==> config.mk <==
export PLATFORM = asap7
export DESIGN_NAME = model_trainer_linear_matrix_receiver_flat
export DESIGN_NICKNAME = d
export VERILOG_FILES = /design/src/rtl/model_trainer_linear_matrix_receiver_if.sv /design/src/rtl/model_trainer_linear_matrix_receiver.sv /design/src/flat_wrapper.sv
export SDC_FILE = /design/constraint.sdc
export NUM_CORES = 2
export LEC_CHECK = 0
export BUFFER_PORTS_ARGS = -buffer_cell BUFx2_ASAP7_75t_R
export CAP_MARGIN = 10
export CELL_PAD_IN_SITES_DETAIL_PLACEMENT = 0
export CELL_PAD_IN_SITES_GLOBAL_PLACEMENT = 1
export CORE_UTILIZATION = 50
export CORNER = WC
export DETAILED_ROUTE_END_ITERATION = 16
export PLACE_DENSITY_LB_ADDON = 0.08
export SLEW_MARGIN = 20
export SYNTH_ARGS = -nofsm -noshare
export SYNTH_HDL_FRONTEND = slang
export SYNTH_SLANG_ARGS = --single-unit
==> constraint.sdc <==
# times in ps, capacitances in fF
create_clock -name clk -period 640 [get_ports clk]
set_clock_uncertainty 10 [all_clocks]
set_input_delay 128 -clock clk [delete_from_list [all_inputs] [get_ports clk]]
set_output_delay 128 -clock clk [all_outputs]
set_load 2 [all_outputs]
==> src/rtl/model_trainer_linear_matrix_receiver_if.sv <==
// Signal bundle for the trainer-linear matrix stream receiver: load handshake, per-element acks and readback.
interface model_trainer_linear_matrix_receiver_if #(
  parameter int DATA_SIZE = 64,
  parameter int I_MAX     = 8,
  parameter int J_MAX     = 8
);
  localparam int IW = (I_MAX > 1) ? $clog2(I_MAX) : 1;
  localparam int JW = (J_MAX > 1) ? $clog2(J_MAX) : 1;

  logic                 start;
  logic                 ready;
  logic                 error;
  logic [DATA_SIZE-1:0] size_i_in;
  logic [DATA_SIZE-1:0] size_j_in;
  logic                 data_in_i_enable;
  logic                 data_in_j_enable;
  logic [DATA_SIZE-1:0] data_in;
  logic                 data_out_i_enable;
  logic                 data_out_j_enable;
  logic [IW-1:0]        rd_i;
  logic [JW-1:0]        rd_j;
  logic [DATA_SIZE-1:0] rd_data;

  modport master (
    output start, size_i_in, size_j_in, data_in_i_enable, data_in_j_enable, data_in, rd_i, rd_j,
    input  ready, error, data_out_i_enable, data_out_j_enable, rd_data
  );

  modport slave (
    input  start, size_i_in, size_j_in, data_in_i_enable, data_in_j_enable, data_in, rd_i, rd_j,
    output ready, error, data_out_i_enable, data_out_j_enable, rd_data
  );
endinterface

==> src/rtl/model_trainer_linear_matrix_receiver.sv <==
// Receives a SIZE_I x SIZE_J matrix row-major into a local buffer, acking each element and
// pulsing ready once the last element lands. Buffer is readable at any time with one cycle latency.
//
// state | meaning
// IDLE  | waiting for start with legal sizes
// LOAD  | accepting elements, counters track next (i,j)
module model_trainer_linear_matrix_receiver #(
  parameter int DATA_SIZE = 64,
  parameter int I_MAX     = 8,
  parameter int J_MAX     = 8
) (
  input logic clk,
  input logic rst_n,
  model_trainer_linear_matrix_receiver_if.slave bus
);
  localparam int IW = (I_MAX > 1) ? $clog2(I_MAX) : 1;
  localparam int JW = (J_MAX > 1) ? $clog2(J_MAX) : 1;

  typedef enum logic {IDLE, LOAD} state_t;

  state_t               state, state_nxt;
  logic [IW-1:0]        cnt_i, last_i;
  logic [JW-1:0]        cnt_j, last_j;
  logic [DATA_SIZE-1:0] mem [I_MAX][J_MAX];

  logic sizes_ok, row_end, rd_hit;
  logic start_ok, start_bad, accept, bad_mark, done;

  // Range check happens at full width so oversized values cannot alias into range after truncation.
  assign sizes_ok = (bus.size_i_in != '0) && (bus.size_i_in <= DATA_SIZE'(I_MAX)) &&
                    (bus.size_j_in != '0) && (bus.size_j_in <= DATA_SIZE'(J_MAX));
  assign row_end  = (cnt_j == last_j);
  assign rd_hit   = (32'(bus.rd_i) < I_MAX) && (32'(bus.rd_j) < J_MAX);

  always_comb begin
    state_nxt = state;
    start_ok  = 1'b0;
    start_bad = 1'b0;
    accept    = 1'b0;
    bad_mark  = 1'b0;
    done      = 1'b0;
    case (state)
      IDLE: begin
        if (bus.start) begin
          if (sizes_ok) begin
            start_ok  = 1'b1;
            state_nxt = LOAD;
          end else begin
            start_bad = 1'b1;
          end
        end
      end
      LOAD: begin
        if (bus.data_in_j_enable) begin
          if (bus.data_in_i_enable == (cnt_j == '0)) begin
            accept = 1'b1;
            if (row_end && (cnt_i == last_i)) begin
              done      = 1'b1;
              state_nxt = IDLE;
            end
          end else begin
            bad_mark = 1'b1;
          end
        end
      end
      default: state_nxt = IDLE;
    endcase
  end

  always_ff @(posedge clk or negedge rst_n) begin
    if (!rst_n) begin
      state                 <= IDLE;
      cnt_i                 <= '0;
      cnt_j                 <= '0;
      last_i                <= '0;
      last_j                <= '0;
      bus.ready             <= 1'b0;
      bus.error             <= 1'b0;
      bus.data_out_i_enable <= 1'b0;
      bus.data_out_j_enable <= 1'b0;
      bus.rd_data           <= '0;
    end else begin
      state                 <= state_nxt;
      bus.ready             <= done;
      bus.data_out_j_enable <= accept;
      bus.data_out_i_enable <= accept && row_end;
      if (start_ok) begin
        last_i    <= IW'(bus.size_i_in - DATA_SIZE'(1));
        last_j    <= JW'(bus.size_j_in - DATA_SIZE'(1));
        cnt_i     <= '0;
        cnt_j     <= '0;
        bus.error <= 1'b0;
      end else if (start_bad || bad_mark) begin
        bus.error <= 1'b1;
      end
      if (accept) begin
        if (row_end) begin
          cnt_j <= '0;
          cnt_i <= done ? '0 : cnt_i + IW'(1);
        end else begin
          cnt_j <= cnt_j + JW'(1);
        end
      end
      bus.rd_data <= rd_hit ? mem[bus.rd_i][bus.rd_j] : '0;
    end
  end

  // Buffer deliberately has no reset so contents survive an abandoned load.
  always_ff @(posedge clk) begin
    if (accept) mem[cnt_i][cnt_j] <= bus.data_in;
  end
endmodule

==> src/flat_wrapper.sv <==
// flat-port wrapper written by rule: the top's interface ports become plain ports
module model_trainer_linear_matrix_receiver_flat 
#(
  parameter int DATA_SIZE = 64,
  parameter int I_MAX     = 8,
  parameter int J_MAX     = 8
)
  (clk, rst_n, bus_start, bus_size_i_in, bus_size_j_in, bus_data_in_i_enable, bus_data_in_j_enable, bus_data_in, bus_rd_i, bus_rd_j, bus_ready, bus_error, bus_data_out_i_enable, bus_data_out_j_enable, bus_rd_data);
  model_trainer_linear_matrix_receiver_if #(.DATA_SIZE(DATA_SIZE), .I_MAX(I_MAX), .J_MAX(J_MAX)) bus_i ();
  input logic clk;
  input logic rst_n;
  input wire logic [$bits(bus_i.start)-1:0] bus_start;
  input wire logic [$bits(bus_i.size_i_in)-1:0] bus_size_i_in;
  input wire logic [$bits(bus_i.size_j_in)-1:0] bus_size_j_in;
  input wire logic [$bits(bus_i.data_in_i_enable)-1:0] bus_data_in_i_enable;
  input wire logic [$bits(bus_i.data_in_j_enable)-1:0] bus_data_in_j_enable;
  input wire logic [$bits(bus_i.data_in)-1:0] bus_data_in;
  input wire logic [$bits(bus_i.rd_i)-1:0] bus_rd_i;
  input wire logic [$bits(bus_i.rd_j)-1:0] bus_rd_j;
  output wire logic [$bits(bus_i.ready)-1:0] bus_ready;
  output wire logic [$bits(bus_i.error)-1:0] bus_error;
  output wire logic [$bits(bus_i.data_out_i_enable)-1:0] bus_data_out_i_enable;
  output wire logic [$bits(bus_i.data_out_j_enable)-1:0] bus_data_out_j_enable;
  output wire logic [$bits(bus_i.rd_data)-1:0] bus_rd_data;
  assign bus_i.start = bus_start;
  assign bus_i.size_i_in = bus_size_i_in;
  assign bus_i.size_j_in = bus_size_j_in;
  assign bus_i.data_in_i_enable = bus_data_in_i_enable;
  assign bus_i.data_in_j_enable = bus_data_in_j_enable;
  assign bus_i.data_in = bus_data_in;
  assign bus_i.rd_i = bus_rd_i;
  assign bus_i.rd_j = bus_rd_j;
  assign bus_ready = bus_i.ready;
  assign bus_error = bus_i.error;
  assign bus_data_out_i_enable = bus_i.data_out_i_enable;
  assign bus_data_out_j_enable = bus_i.data_out_j_enable;
  assign bus_rd_data = bus_i.rd_data;
  model_trainer_linear_matrix_receiver #(.DATA_SIZE(DATA_SIZE), .I_MAX(I_MAX), .J_MAX(J_MAX)) u_core (.clk(clk), .rst_n(rst_n), .bus(bus_i));
endmodule
======== Yosys cells after proc, flatten, opt, wreduce, memory -nomap -nowiden ========
Memories as Yosys holds them, arrays and structs flattened.
Index checks and enable logic that the tools add are counted.
storage, ports and cells
  flip-flop bits (word level) ............. 81
  bits in latches ......................... 0
  bits in writable memories ............... 4,096
  bits in read-only memories .............. 0
  input port bits ......................... 203
  output and inout bits ................... 68
  word-level logic and storage cells ...... 74
  memories kept ........................... 1
memory list
  memory      words  bits a word  rd ports  clocked after memory_dff  wr ports  line                                        RTL
  u_core.mem  8      512          1         0                         1         model_trainer_linear_matrix_receiver.sv:24  logic [DATA_SIZE-1:0] mem [I_MAX][J_MAX];
cells by class
  add/subtract/negate cells ............... 4
  multipliers ............................. 0
  div/mod/pow operators ................... 0
  magnitude comparators ................... 5
  equal/unequal tests ..................... 3
  shifts and indexed selects .............. 0
  mux-type cells .......................... 36
  bitwise logic cells ..................... 3
  reduce and logical (&&, ||, !) cells .... 12
operators by type and width
  cell                                                        count
  2-to-1 mux 512 bit                                          1
  binary-select mux 64 bit (select 3 bit)                     1
  demux 64 bit (select 3 bit)                                 1
  2-to-1 mux 64 bit                                           3
  <= comparator 64 x 4 -> 1 bit, second input constant        2
  nonzero test 64 bit                                         2
  2-to-1 mux 1 bit                                            22
  2-to-1 mux 3 bit                                            7
  greater-or-equal comparator 4 bit, second input constant    2
  inverter 3 -> 4 bit                                         2
  adder 3 x 1 -> 3 bit, second input constant                 2
  == test 3 bit                                               2
  logical AND 1 bit                                           6
  subtractor 3 x 1 -> 3 bit, second input constant            2
  less-than comparator 4 x 1 -> 1 bit, second input constant  1
  nonzero test 2 bit                                          2
  zero test 3 bit                                             1
  one-hot mux 1 bit (2 select lines)                          1
  == test 1 bit                                               1
  logical OR 1 bit                                            1
  inverter 1 bit                                              1

======== Longest topological paths before layout ========
  depth after elaboration ................. 10
  depth in mapped cells ................... 10
  mapped depth without buffers ............ 8

======== Worst setup path after synthesis ========
No wires, ideal clock.
  path type ............................... input-to-reg
  start ................................... in bus_size_i_in[14]
  end ..................................... reg u_core.last_i[1]
  library setup time ...................... 34.0 ps
  arrival time ............................ 516.3 ps
  data required time ...................... 596.0 ps
  path slack .............................. 79.7 ps
  stages .................................. 8
  path buffers ............................ 2
  cell sequence ........................... OR4x1 > OR5x1 > OR5x1 > OR5x1 > BUFx6f > BUFx12f > NAND2x1 > OA21x2
on the way
  word-level cells in the longest chain between the ends .. 7
  elaborated cells on any way between the ends .. 8
  classes of those cells .................. 1 x order compare; 3 x mux; 4 x reduce/logical
ends and longest elaborated chain
  what                                                                         line                                        RTL
  start, declared                                                              flat_wrapper.sv:13                          input wire logic [$bits(bus_i.size_i_in)-1:0] bus_size_i_in;
  <= comparator 64 x 4 -> 1 bit / nonzero test 64 bit (equally long branches)  model_trainer_linear_matrix_receiver.sv:30  assign sizes_ok = (bus.size_i_in != '0) && (bus.size_i_in <= DATA_SIZE'(I_MAX)) &&
  logical AND 1 bit * (2 in a row)                                             model_trainer_linear_matrix_receiver.sv:30
  logical AND 1 bit *                                                          model_trainer_linear_matrix_receiver.sv:31  (bus.size_j_in != '0) && (bus.size_j_in <= DATA_SIZE'(J_MAX));
  2-to-1 mux 1 bit *                                                           model_trainer_linear_matrix_receiver.sv:45  if (sizes_ok) begin
  2-to-1 mux 1 bit *                                                           model_trainer_linear_matrix_receiver.sv:44  if (bus.start) begin
  2-to-1 mux 1 bit *                                                           model_trainer_linear_matrix_receiver.sv:42  case (state)
  end signal, assigned                                                         model_trainer_linear_matrix_receiver.sv:88  last_i <= IW'(bus.size_i_in - DATA_SIZE'(1));
  end, declared                                                                model_trainer_linear_matrix_receiver.sv:22  logic [IW-1:0] cnt_i, last_i;
Mark *: on every way between the ends. The rest lies on a longest branch, timed or not.
A chain may end at the register's enable or synchronous reset.

======== Final worst setup path ========
  start ................................... reg u_core.cnt_i[2]
  end ..................................... mem u_core.mem[5][306] (netlist bit)
RTL lines
  what                    line                                        RTL
  start, declared         model_trainer_linear_matrix_receiver.sv:22
  start signal, assigned  model_trainer_linear_matrix_receiver.sv:99  cnt_i <= done ? '0 : cnt_i + IW'(1);
  end, declared           model_trainer_linear_matrix_receiver.sv:24
No word-level cell before the write port.

==> flow_summary.yaml <==
placed_design:
  dpl-instance-area_sq_um: 2820
  dp_hpwl_um: 62700
  dp.cells: 22060
  gp_congestion: 0.616
  dpl_worst_slack_ps: -52.5
  io_buffers: 270
clocking:
  cts_buffers: 235
  clock-sinks: 4177
  clockBufferDepth: 4
  clk_latency_ps: 197
  root_buffer: "BUFx16f"
  cts_tree: "built"
  htree_levels: 4
  cts.clk_slew.worst_paths_ps: 22
power_and_ir_drop:
  power_density_nw_per_um2: 7320
  cell_internal_pwr_w: 0.0159
  power.share.switching: 0.265
  seq_power_share: 0.493
  switchingPower_w: 0.00573
  power_leakage_nw: 38100
  pwr-share-clk: 0.262
  p_comb_frac: 0.245
  peakVddDrop_uv: 3850
logic_synthesis:
  yosysMostFrequentCell: "AO21x1"
  synth.yosys.seq_area_share: 0.444
  syn_area_per_cell_sq_um: 0.128
  synthTopCellsByCount: "AO21x1, DFFHQNx1, NOR2x1"
  synth_area_sq_um: 2760
  syn_inst: 21468
  yosys.cell_types.count: 40
  yosys_warnings: 1
  synth_top_area_frac: 0.433
  synth_top_cell_by_area: "DFFHQNx1"
  async_flop_share: 0.0194
  ys_top_cells_by_area: "DFFHQNx1, AO21x1, NOR2x1"
  synth-seq-cells: 4177
  ys.flop_type: "DFFHQNx1"
critical_path:
  cp.arrival_ps: 801
  path_cells: "INVx1 > AND3x1 > BUFx6f > AND2x2 > BUFx3 > NOR2x1 > AO21x1"
  crit_type: "flop to flop"
  r2r-end: "u_core.mem[5][306]"
  critPathBufInv: 3
  r2r_cells: 7
  critPathSlowestCell: "DFFASRHQNx1"
  cp.required_ps: 800
  crit_path_start_kind: "flop"
  slowest_delay_ps: 141
  path_depth: 7
  ff2ff_setup_slack_ps: -0.9
  crit_family: "simple AND/OR/NAND/NOR gates"
  reg2reg_from: "u_core.cnt_i[2]"
  crit_path_max_fanout: 17
  critPathCaptureType: "flop"
sta:
  period_needed_ps: 641
  fmax_mhz: 1560
  setup_viol: 3
  slew_headroom: 0.180
  worst_pin_slew_ps: 262
  maxSlewViolCount: 0
  rsz0062_at_grt: "false"
  hold_viol: 0
  whs_ps: 35.8
  fin_ws_ps: -0.895
  post-route-period-util: 1.00
global_route:
  grt_pass1_wl_um: 124000
  grt_pass1_vias: 166211
  grt.overflow.total: 0
  grt_max_degree: 65
  gr-usage-all-layers: 0.183
outcome:
  violations: "setup timing"
  status: "finished, violations left"
die:
  boundaryPins: 271
  core_area_sq_um: 5490
  die_x_um: 76.3
  start_util: 0.502
  fp.dieH_um: 76.3
  die_area_sq_um: 5820
  fp-row-count: 274
finish:
  layout.nets: 21821
  layoutNonFillerInstCount: 22633
  regArea_sq_um: 1230
  area_growth_pct: 7.22
  fillers: 28818
  n_antenna_cell: 0
  layout-drive-gt1-share: 0.247
  fin_util: 0.539
  multiInputGateArea_sq_um: 1310
  finalInstanceArea_sq_um: 2960
min_path:
  hold_depth: 3
  worstHoldStart: "bus_data_in[49]"
  worstHoldPathType: "input pin to flop"
  hold_end: "u_core.mem[0][497]"
run:
  drv_cap: 0
route:
  num_vias: 208010
  dr.pass1.iters: 4
  wire_per_inst_um: 4.12
  totalWireLength_um: 93300
  drc: 0
  via_per_inst: 9.19
  ant_nets: 0
  drtIter0Drc: 5760
## layer usage
layer,part of all wire,GRT usage,up-vias,wire length [um]
M6,0.00041,0,2,38
M1,-,-,72359,-
M4,0.14,0.0636,1095,13200
M3,0.47,0.369,15611,43900
M7,0,0,-,0
M5,0.021,0.0235,41,1920
M2,0.37,0.440,118902,34300
## flip-flops by register name (all words and copies together) (netlist names)
name	count
u_core.mem	4096
u_core.cnt_j	3
u_core.bus.rd_data	64
u_core.bus.data_out_j_enable	1
u_core.last_j	3
u_core.bus.ready	1
u_core.last_i	3
u_core.state	1
u_core.bus.error	1
u_core.cnt_i	3
u_core.bus.data_out_i_enable	1
## cell families after synthesis
logic type,share of synthesized area
compound gates,0.255
xor+xnor,0.000756
buf+inv,0.0804
flops,0.444
other cells,0.0000159
simple gates,0.220
## final cells by class
| cell class | count | area share |
|---|---|---|
| inverters | 1278 | 0.0190 |
| multi-input cells | 13805 | 0.443 |
| flip-flops and latches | 4177 | 0.414 |
| clock inverters | 40 | 0.00131 |
| well taps | 824 | 0.00813 |
| tie cells | 81 | 0.00120 |
| repair buffers | 2040 | 0.0701 |
| clock buffers | 388 | 0.0426 |
## power groups by stage
stage	Combinational, W	Clock, W	Sequential, W
finish	0.00529	0.00567	0.0107
global route	0.00550	0.00583	0.0108
CTS	0.00523	0.00565	0.0107
detailed placement	0.00518	0	0.0109
global placement	0.00514	0	0.0109
floorplan	0.00449	0	0.0107
## worst max path at each step
stage                                        end               from  slack [ps]
after floorplan                 u_core.last_i[1]  bus_size_i_in[14]          80
after CTS                     u_core.mem[5][255]    u_core.cnt_j[2]           3
after global routing          u_core.mem[6][492]    u_core.cnt_i[2]         0.2
after detailed placement  u_core.bus.rd_data[25]        bus_rd_i[0]         -53
after global placement    u_core.bus.rd_data[25]        bus_rd_i[0]         -59
final                         u_core.mem[5][306]    u_core.cnt_i[2]        -0.9
## worst register-to-register path, stage delays in order, from the launching register on
cell	delay, ps
DFFASRHQNx1	141
INVx1	57
AND3x1	59
BUFx6f	44
AND2x2	124
BUFx3	92
NOR2x1	59
AO21x1	38
## timing repair
action                     CTS  global route
setup endpoints to repair   39            32
setup buffers                3             0
hold buffers               139             0
cloned                       0             0
hold endpoints to repair   861             0
pin swaps                    1             0
## cell usage in the layout, fill, tap and decap left out, types with 46 or more instances in the layout
cell,n
AND2x2,561
AND3x1,738
AO21x1,4368
AO32x1,59
AO33x2,49
AOI211x1,280
BUFx10,46
BUFx2,963
BUFx24,236
BUFx3,335
BUFx5,177
BUFx6f,603
DFFASRHQNx1,81
DFFHQNx1,4096
INVx1,1272
NAND2x1,1682
NOR2x1,3204
OA211x2,1479
OA21x2,311
OA33x2,134
OAI21x1,155
OR2x2,309
OR4x1,281
OR5x1,48
TIEHIx1,81
## stage by stage
step / TNS, ps / total power (W)
after global routing: 0 / 0.0221
after floorplan: 0 / 0.0152
final: -1.60 / 0.0216
after CTS: 0 / 0.0215
after detailed placement: -1927 / 0.0161
after global placement: -2088 / 0.0160
Power figures use the tool's default switching activity.
